**src/rtl/alu_op_sequencer.sv**
```systemverilog
// Collects A, B and fxn beats for an external combinational ALU, holds them for a settle window, then captures X.
// Latency: result valid EXEC_CYCLES edges after the fxn beat; in_ready is low from the fxn accept until the result is consumed.
module alu_op_sequencer #(
  parameter int EXEC_CYCLES = 1
) (
  input  logic       clk,
  input  logic       rst,
  input  logic [5:0] in_data,
  input  logic       in_valid,
  output logic       in_ready,
  output logic [5:0] alu_a,
  output logic [5:0] alu_b,
  output logic [2:0] alu_fxn,
  input  logic [5:0] alu_x,
  output logic [5:0] out_data,
  output logic       out_valid,
  input  logic       out_ready
);

  typedef enum logic [2:0] {
    LOAD_A,
    LOAD_B,
    LOAD_F,
    EXEC,
    DONE
  } state_t;

  localparam logic [3:0] CNT_INIT = 4'(EXEC_CYCLES - 1);

  state_t     state;
  state_t     state_nxt;
  logic [3:0] cnt;
  logic       ld_a;
  logic       ld_b;
  logic       ld_f;
  logic       cap;
  logic       consume;

  always_ff @(posedge clk or posedge rst) begin
    if (rst) begin
      state <= LOAD_A;
    end else begin
      state <= state_nxt;
    end
  end

  // in_ready is a pure state decode so it never depends on in_valid or out_ready.
  always_comb begin
    state_nxt = state;
    in_ready  = 1'b0;
    ld_a      = 1'b0;
    ld_b      = 1'b0;
    ld_f      = 1'b0;
    cap       = 1'b0;
    consume   = 1'b0;
    case (state)
      LOAD_A: begin
        in_ready = 1'b1;
        if (in_valid) begin
          ld_a      = 1'b1;
          state_nxt = LOAD_B;
        end
      end
      LOAD_B: begin
        in_ready = 1'b1;
        if (in_valid) begin
          ld_b      = 1'b1;
          state_nxt = LOAD_F;
        end
      end
      LOAD_F: begin
        in_ready = 1'b1;
        if (in_valid) begin
          ld_f      = 1'b1;
          state_nxt = EXEC;
        end
      end
      EXEC: begin
        if (cnt == 4'd0) begin
          cap       = 1'b1;
          state_nxt = DONE;
        end
      end
      DONE: begin
        if (out_ready) begin
          consume   = 1'b1;
          state_nxt = LOAD_A;
        end
      end
      default: begin
        state_nxt = LOAD_A;
      end
    endcase
  end

  // Operand registers persist across transactions; only reset clears them.
  always_ff @(posedge clk or posedge rst) begin
    if (rst) begin
      alu_a   <= 6'd0;
      alu_b   <= 6'd0;
      alu_fxn <= 3'd0;
    end else begin
      if (ld_a) alu_a <= in_data;
      if (ld_b) alu_b <= in_data;
      if (ld_f) alu_fxn <= in_data[2:0];
    end
  end

  always_ff @(posedge clk or posedge rst) begin
    if (rst) begin
      cnt <= 4'd0;
    end else if (ld_f) begin
      cnt <= CNT_INIT;
    end else if (state == EXEC && cnt != 4'd0) begin
      cnt <= cnt - 4'd1;
    end
  end

  always_ff @(posedge clk or posedge rst) begin
    if (rst) begin
      out_data  <= 6'd0;
      out_valid <= 1'b0;
    end else if (cap) begin
      out_data  <= alu_x;
      out_valid <= 1'b1;
    end else if (consume) begin
      out_valid <= 1'b0;
    end
  end

endmodule

```
**config.mk**
```make
export PLATFORM = ihp-sg13g2
export DESIGN_NAME = alu_op_sequencer
export DESIGN_NICKNAME = d
export VERILOG_FILES = /design/src/rtl/alu_op_sequencer.sv
export SDC_FILE = /design/constraint.sdc
export NUM_CORES = 1
export LEC_CHECK = 0
export ABC_AREA = 0
export BUFFER_PORTS_ARGS = -buffer_cell sg13g2_buf_2
export CAP_MARGIN = 15
export CORE_ASPECT_RATIO = 0.75
export CORE_MARGIN = 25
export CORE_UTILIZATION = 30
export CTS_CLUSTER_SIZE = 7
export DETAILED_ROUTE_END_ITERATION = 8
export GPL_TIMING_DRIVEN = 0
export PLACE_DENSITY_LB_ADDON = 0.3
export REMOVE_ABC_BUFFERS = 1
export SYNTH_ARGS = -nofsm -noshare
export SYNTH_HDL_FRONTEND = slang
export SYNTH_SLANG_ARGS = --single-unit
export TNS_END_PERCENT = 30
```
**constraint.sdc**
```tcl
create_clock -name clk -period 0.8 [get_ports clk]
set_input_delay 0.08 -clock clk [delete_from_list [all_inputs] [get_ports clk]]
set_output_delay 0.08 -clock clk [all_outputs]
set_load 0.03 [all_outputs]
```
-- Yosys cells after proc, flatten, opt, wreduce, memory -nomap -nowiden
Index checks and enable logic that the tools add are counted.
- register bits: 29
- bits of input ports: 16
- output and inout port bits: 23
- word-level logic and storage cells: 44
- $add $sub $neg: 1
- equality and inequality tests: 9
- multiplexer cells: 19
- reductions and logical operators: 8
- operator list (kind ; number):
    2-to-1 mux 3 bit ; 5
    case mux 3 bit (5 select lines) ; 1
    2-to-1 mux 1 bit ; 11
    inequality test 2 bit, second input constant ; 5
    2-to-1 mux 4 bit ; 2
    equality test 3 x 2 -> 1 bit, second input constant ; 2
    AND reduction 5 bit ; 1
    zero test 4 bit ; 1
    nonzero test 2 bit ; 2
    nonzero test 4 bit ; 1
    subtractor 4 x 1 -> 4 bit, second input constant ; 1
    equality test 3 x 1 -> 1 bit, second input constant ; 1
    equality test 3 bit, second input constant ; 1
    zero test 3 bit ; 1
    OR reduction 3 bit ; 1
    logical AND 1 bit ; 1

-- Depth between registers and ports, before layout
Gate-level depths: netlist of the first run.
- word-level depth: 4
- gate-level depth with buffers: 6
- mapped depth without buffers: 3

-- Worst setup path before layout of the first run
No wires, ideal clock.
- kind: register to register
- start: reg cnt[0]
- end: reg out_data[0]
- library setup time: 0.122 ns
- arrival time: 0.768 ns
- data required time: 0.678 ns
- path slack: -0.090 ns
- cell stages (with the launch flop): 5
- path buffers: 1
- clock period less this slack: 0.890 ns
- cells stage by stage: dfrbpq_1 nor4_2 nor2b_2 buf_8 mux2_1
- cells in the longest elaborated chain, start to end: 3
- ends and longest elaborated chain (what ; line ; source):
    start, declared ; 32 ; logic [3:0] cnt;
    start signal, assigned ; 115 ; cnt <= cnt - 4'd1;
    zero test 4 bit ; 79 ; if (cnt == 4'd0) begin
    2-to-1 mux 1 bit ; 79 ;
    2-to-1 mux 1 bit ; 56 ; case (state)
    end signal, assigned ; 124 ; out_data <= alu_x;
    end, declared ; 15 ; output logic [5:0] out_data,
Every way passes these cells.
A chain may end at the register's enable or synchronous reset.

-- Final worst setup path of the first run
- start: reg cnt[0]
- end: reg out_data[2]
The elaborated chain is that of the path after synthesis.

==> impl_results.md, run 1 <==
- Worst Max-Slew Pin Slew: 0.226 ns
- Area taken by multi-input logic gates: 784 sq um
- Gpl congestion: 0.511
- Initial core utilization: 0.318
- Fin area: 3030 sq um
- Clk buf depth: 2
- R2R depth: 4
- Slowest CP cell: dfrbpq_2
- Syn_area_per_cell: 23.8 sq um
- Wire per inst: 31.1 um
- Worst setup margin: -0.100 ns
- Pin count of the biggest net entering global routing: 9
- Cell area after placement: 2600 sq um
- Hold Crit Class: input pin to flip-flop
- GR Util All Layers: 0.0401
- Clk_skew: 0.00425 ns
- Synth Cell Area: 2290 sq um
- CP arrival: 1.00 ns
- Rel. slew slack: 0.910
- Required time worst endpoint: 0.90 ns
- Vias: 960
- Synth Instances: 96
- Total Die Area: 19000 sq um
- Routed Antenna Nets: 0
- Filler Cell Count: 452
- CTS tree: done
- Synth Register Bits: 29
- Yosys top cell area share: 0.621
- Antenna violations before repair: 0
- Drt total wl: 5280 um
- Final min period: 0.900 ns
- Router iterations before antenna repair: 4
- Cts bufs inserted: 9
- Final worst-path cycle share: 1.12
- CTS Root Cell: buf_4
- DRC violations left: 0
- Storage cell area: 1430 sq um
- Die Span X: 151 um
- Max-fanout violation count: 0
- Ports: 39
- Buffers on Ports: 38
- Distinct cells, synth: 25
- Core area: 7200 sq um
- Well tap count: 0
- Pleak: 278 nW
- Max-cap violations: 0
- Achievable Freq: 1.11 GHz
- Critical Path Max Stage Delay: 0.19 ns
- Die height: 126 um
- DP HPWL: 3730 um
- Status: finished with violations
- Layout cell share with drive strength beyond 1: 0.441
- Ys Warns: 1
- Vias per cell: 5.65
- Peak VDD IR: 12.9 mV
- Clk Latency, worst-skew pair: 0.22 ns
- Number of cells on the worst hold path: 2
- CP Cell Sequence: nor4_2 -> nor2b_2 -> buf_8 -> mux2_1
- Most frequent cells in the layout: 42 x buf_2, 22 x dfrbpq_1, 21 x mux2_1
- Largest area contributor in the netlist: dfrbpq_1
- Synth top area cells: dfrbpq_1 62%, mux2_1 17%, buf_8 2.1%
- Setup violations, final: 29
- Crit path max-delay family: simple AND/OR/NAND/NOR gates
- Final Hold Vio Count: 0
- Most common cell after layout, fill and taps aside: buf_2
- Max Slew Vio Count: 0
- Power density cells: 2150 nW/um^2
- Sequential share of the synthesized area: 0.621
- GR Overflow Total: 0
- Post-Place Worst Slack: -0.402 ns
- Detailed Route Iter0 Violations: 36
- Hold_buf cts: 0
- Clk pin slew, worst setup/hold paths: 0.04 ns
- Number of global-route vias before repair: 1054
- Final nets: 185
- Worst Setup End Kind: flip-flop
- First-pass GRT wire length: 7890 um
- Setup CP Type: flip-flop to flip-flop
- Crit start category: flip-flop
- Row Count: 19
- Post-layout util: 0.421
- Ant diodes: 0
- RSZ-0062 raised after global routing: yes
- Crit path max fanout: 7
- Critical Path Stages: 4
- Layout area overhead: 32.6%
- Sink Count: 29
- Total Power: 6.52 mW
- H-Tree Level Count: 3
- Failing checks: setup timing
- Worst Path Buf+Inv: 1
==> worst register-to-register path: stages, from the launching register on <==
cell and delay (ns):
dfrbpq_2 0.19, nor4_2 0.17, nor2b_2 0.16, buf_8 0.09, mux2_1 0.17
==> final cells by class <==
cell class / instances / share of cell area
Clock buffer: 9 / 0.0431
Clock inverter: 3 / 0.00538
Inverter: 6 / 0.0108
Multi-Input combinational cell: 57 / 0.258
Sequential cell: 29 / 0.472
Timing Repair Buffer: 66 / 0.210
==> power by group <==
group          total [mW]  internal (mW)  switching (mW)
clock network       0.789          0.422           0.367
logic                2.53           1.24            1.29
registers            3.20           2.92           0.287
total                6.52           4.58            1.95
==> synthesized netlist by cell type (all sizes together) <==
| master | n |
|---|---|
| dfrbpq | 29 |
| mux2 | 21 |
| inv | 6 |
| a21oi | 5 |
| nor3 | 5 |
| buf | 4 |
| and2 | 3 |
| nand3 | 3 |
| nor2 | 3 |
| o21ai | 3 |
| or2 | 3 |
| nand2b | 2 |
| nor4 | 2 |
| or4 | 2 |
| a221oi | 1 |
| nand2 | 1 |
| nand3b | 1 |
| nor2b | 1 |
| or3 | 1 |
==> path summary, 6_finish.rpt <==
kind                                start           to  slack [ns]
worst max-delay path               cnt[0]  out_data[2]        -0.1
worst min-delay path             alu_x[0]  out_data[0]        0.05
max in group asynchronous             rst     alu_b[0]        0.15
worst max register to register     cnt[0]  out_data[2]        -0.1
min in group asynchronous             rst   alu_fxn[2]        0.17
worst min register to register  out_valid    out_valid        0.30
==> stage by stage <==
stage,TNS [ns],cells,hold slack (ns)
6_report,-1.81,170,0.0481
3_3_place_gp,-12.93,130,0.269
5_1_grt,-3.08,170,0.0194
2_1_floorplan,-2.17,92,0.185
3_5_place_dp,-8.76,135,0.274
4_1_cts,-1.18,160,0.0373
==> logic make-up (layout without fill, tap and decap cells) <==
logic type	after synthesis	after routing	share of synthesized area
simple gates	27	27	0.129
buf+inv	10	84	0.0452
compound gates	9	9	0.0381
mux	21	21	0.167
flops	29	29	0.621
==> flip-flops by register name, indices dropped and copies added (netlist names) <==
| signal | cells |
|---|---|
| alu_b | 6 |
| out_data | 6 |
| out_valid | 1 |
| alu_a | 6 |
| alu_fxn | 3 |
| cnt | 4 |
| state | 3 |
==> timing repair <==
| action | 4_1_cts | 5_1_grt |
|---|---|---|
| pin swaps | 7 | 7 |
| endpoints found under the setup margin | 30 | 38 |
| setup buffers | 13 | 11 |
| gates resized for setup | 10 | 9 |
==> per-layer routing <==
metal,global-route usage,wire length [um],vias up
Metal5,0,0,-
Metal4,0,50,0
Metal3,0.0715,2590,16
Metal2,0.0907,2640,440
Metal1,-,-,504
No activity file was read; power rests on OpenSTA's default activity.
==> inputs of run 2 (changes only) <==
--- a/config.mk
+++ b/config.mk
@@ -14,7 +14,8 @@
 export CTS_CLUSTER_SIZE = 7
 export DETAILED_ROUTE_END_ITERATION = 8
 export GPL_TIMING_DRIVEN = 0
-export PLACE_DENSITY_LB_ADDON = 0.3
+export PLACE_DENSITY = 0.62
+export RECOVER_POWER = 100
 export REMOVE_ABC_BUFFERS = 1
 export SYNTH_ARGS = -nofsm -noshare
 export SYNTH_HDL_FRONTEND = slang
==> impl_results.md, run 2 (synthesized netlist as in run 1, its figures left out) <==
- Routed Antenna Nets: 0
- Pin count of the biggest net entering global routing: 9
- Storage cell area: 1430 sq um
- Worst Max-Slew Pin Slew: 0.236 ns
- WHS: 0.0460 ns
- Clock power share: 0.122
- CTS Root Cell: buf_4
- Clk pin slew, worst setup/hold paths: 0.04 ns
- GR Overflow Total: 0
- Core area: 7200 sq um
- Router iterations before antenna repair: 4
- Hold_buf cts: 0
- Final worst-path cycle share: 1.11
- Vias per cell: 5.69
- Psw: 1.88 mW
- Drt total wl: 5050 um
- Gpl congestion: 0.486
- Slowest CP cell: dfrbpq_2
- Setup CP Type: flip-flop to flip-flop
- Buffers on Ports: 38
- Most frequent CP cell: buf_1
- Cells after DPL: 134
- Power density cells: 2090 nW/um^2
- Sink Count: 29
- Die Span X: 151 um
- Ports: 39
- Hold Crit Class: input pin to flip-flop
- Clk Latency, worst-skew pair: 0.22 ns
- Cts bufs inserted: 9
- Metal3 wire len: 2210 um
- Layout area overhead: 33.1%
- Rel. slew slack: 0.906
- Crit path max-delay family: buffers and inverters
- Ant diodes: 0
- Peak VDD IR: 31.2 mV
- DRC violations left: 0
- Crit path max fanout: 6
- RSZ-0062 raised after global routing: yes
- Max-fanout violation count: 0
- Status: finished with violations
- Layout cell share with drive strength beyond 1: 0.313
- Part of the power in registers: 0.497
- Most frequent cells in the layout: 46 x buf_1, 22 x dfrbpq_1, 21 x mux2_1
- Detailed Route Iter0 Violations: 81
- Worst Path Buf+Inv: 3
- DRT Metal2 WL: 2750 um
- Number of global-route vias before repair: 1037
- Worst setup margin: -0.0907 ns
- Clk buf depth: 2
- Final Hold Vio Count: 0
- CP arrival: 0.99 ns
- Achievable Freq: 1.12 GHz
- DP HPWL: 3620 um
- H-Tree Level Count: 3
- Largest registers: alu_a (6), alu_b (6), out_data (6)
- Comb pwr share: 0.381
- Max-cap violations: 0
- Sw Share: 0.296
- Vias: 1002
- Clk_skew: 0.00389 ns
- Antenna violations before repair: 0
- Area taken by multi-input logic gates: 784 sq um
- Int Pwr: 4.48 mW
- Critical Path Max Stage Delay: 0.21 ns
- Filler Cell Count: 423
- Setup violations, final: 26
- Finished Layout Cells: 176
- CTS tree: done
- Worst Setup End Kind: flip-flop
- Row Count: 19
- Final min period: 0.891 ns
- Total Die Area: 19000 sq um
- Well tap count: 0
- Die height: 126 um
- Required time worst endpoint: 0.90 ns
- CP Cell Sequence: buf_1 -> buf_1 -> nor3_2 -> buf_8 -> mux2_1
- WL Metal4: 84 um
- GR Util All Layers: 0.0374
- Crit start category: flip-flop
- Failing checks: setup timing
- Final nets: 191
- Max Slew Vio Count: 0
- Initial core utilization: 0.318
- First-pass GRT wire length: 7410 um
- Total Power: 6.36 mW
- Wire per inst: 28.7 um
- Pleak: 283 nW
- Most common cell after layout, fill and taps aside: buf_1
- Post-Place Worst Slack: -0.387 ns
==> run 2: cell type report <==
| type | instances | area share |
|---|---|---|
| clock buffer | 9 | 0.0429 |
| timing repair buffer | 72 | 0.213 |
| sequential | 29 | 0.471 |
| multi-input combinational | 57 | 0.257 |
| clock inverter | 3 | 0.00536 |
| inverter | 6 | 0.0107 |
==> run 2: power groups by stage <==
stage	Sequential, mW	Combinational [mW]	Clock (mW)
floorplan	3.66	0.877	0
global placement	3.18	2.02	0
detailed placement	3.21	2.06	0
CTS	3.19	2.34	0.796
global route	3.22	2.60	0.869
finish	3.16	2.42	0.778
==> run 2: metrics by stage <==
stage / TNS (ns) / utilization / instance area, sq um
2_1_floorplan: -2.17 / - / 2220
3_3_place_gp: -11.74 / 0.356 / 2560
3_5_place_dp: -7.54 / 0.360 / 2590
4_1_cts: -0.670 / 0.410 / 2950
5_1_grt: -3.07 / 0.423 / 3040
6_report: -1.57 / 0.423 / 3040
==> run 2: path summary, 6_finish.rpt <==
check	start	endpoint	slack (ns)	depth (start not counted)
worst max-delay path	state[0]	alu_fxn[2]	-0.09	5
worst min-delay path	alu_x[2]	out_data[2]	0.05	2
worst max register to register	state[0]	alu_fxn[2]	-0.09	5
worst min register to register	alu_a[1]	alu_a[1]	0.31	1
max in group asynchronous	rst	alu_b[4]	0.19	4
min in group asynchronous	rst	cnt[3]	0.10	2
==> run 2: metal layers <==
layer | share of wire | GRT usage | vias up
Metal1 | - | - | 520
Metal2 | 0.55 | 0.0938 | 464
Metal3 | 0.44 | 0.0586 | 18
Metal4 | 0.017 | 0.000960 | 0
Metal5 | 0 | 0 | -
==> run 2: timing repair <==
item,4_1_cts,5_1_grt
endpoints found under the setup margin,29,29
setup buffers,20,10
gates resized for setup,10,8
pin swaps,7,8
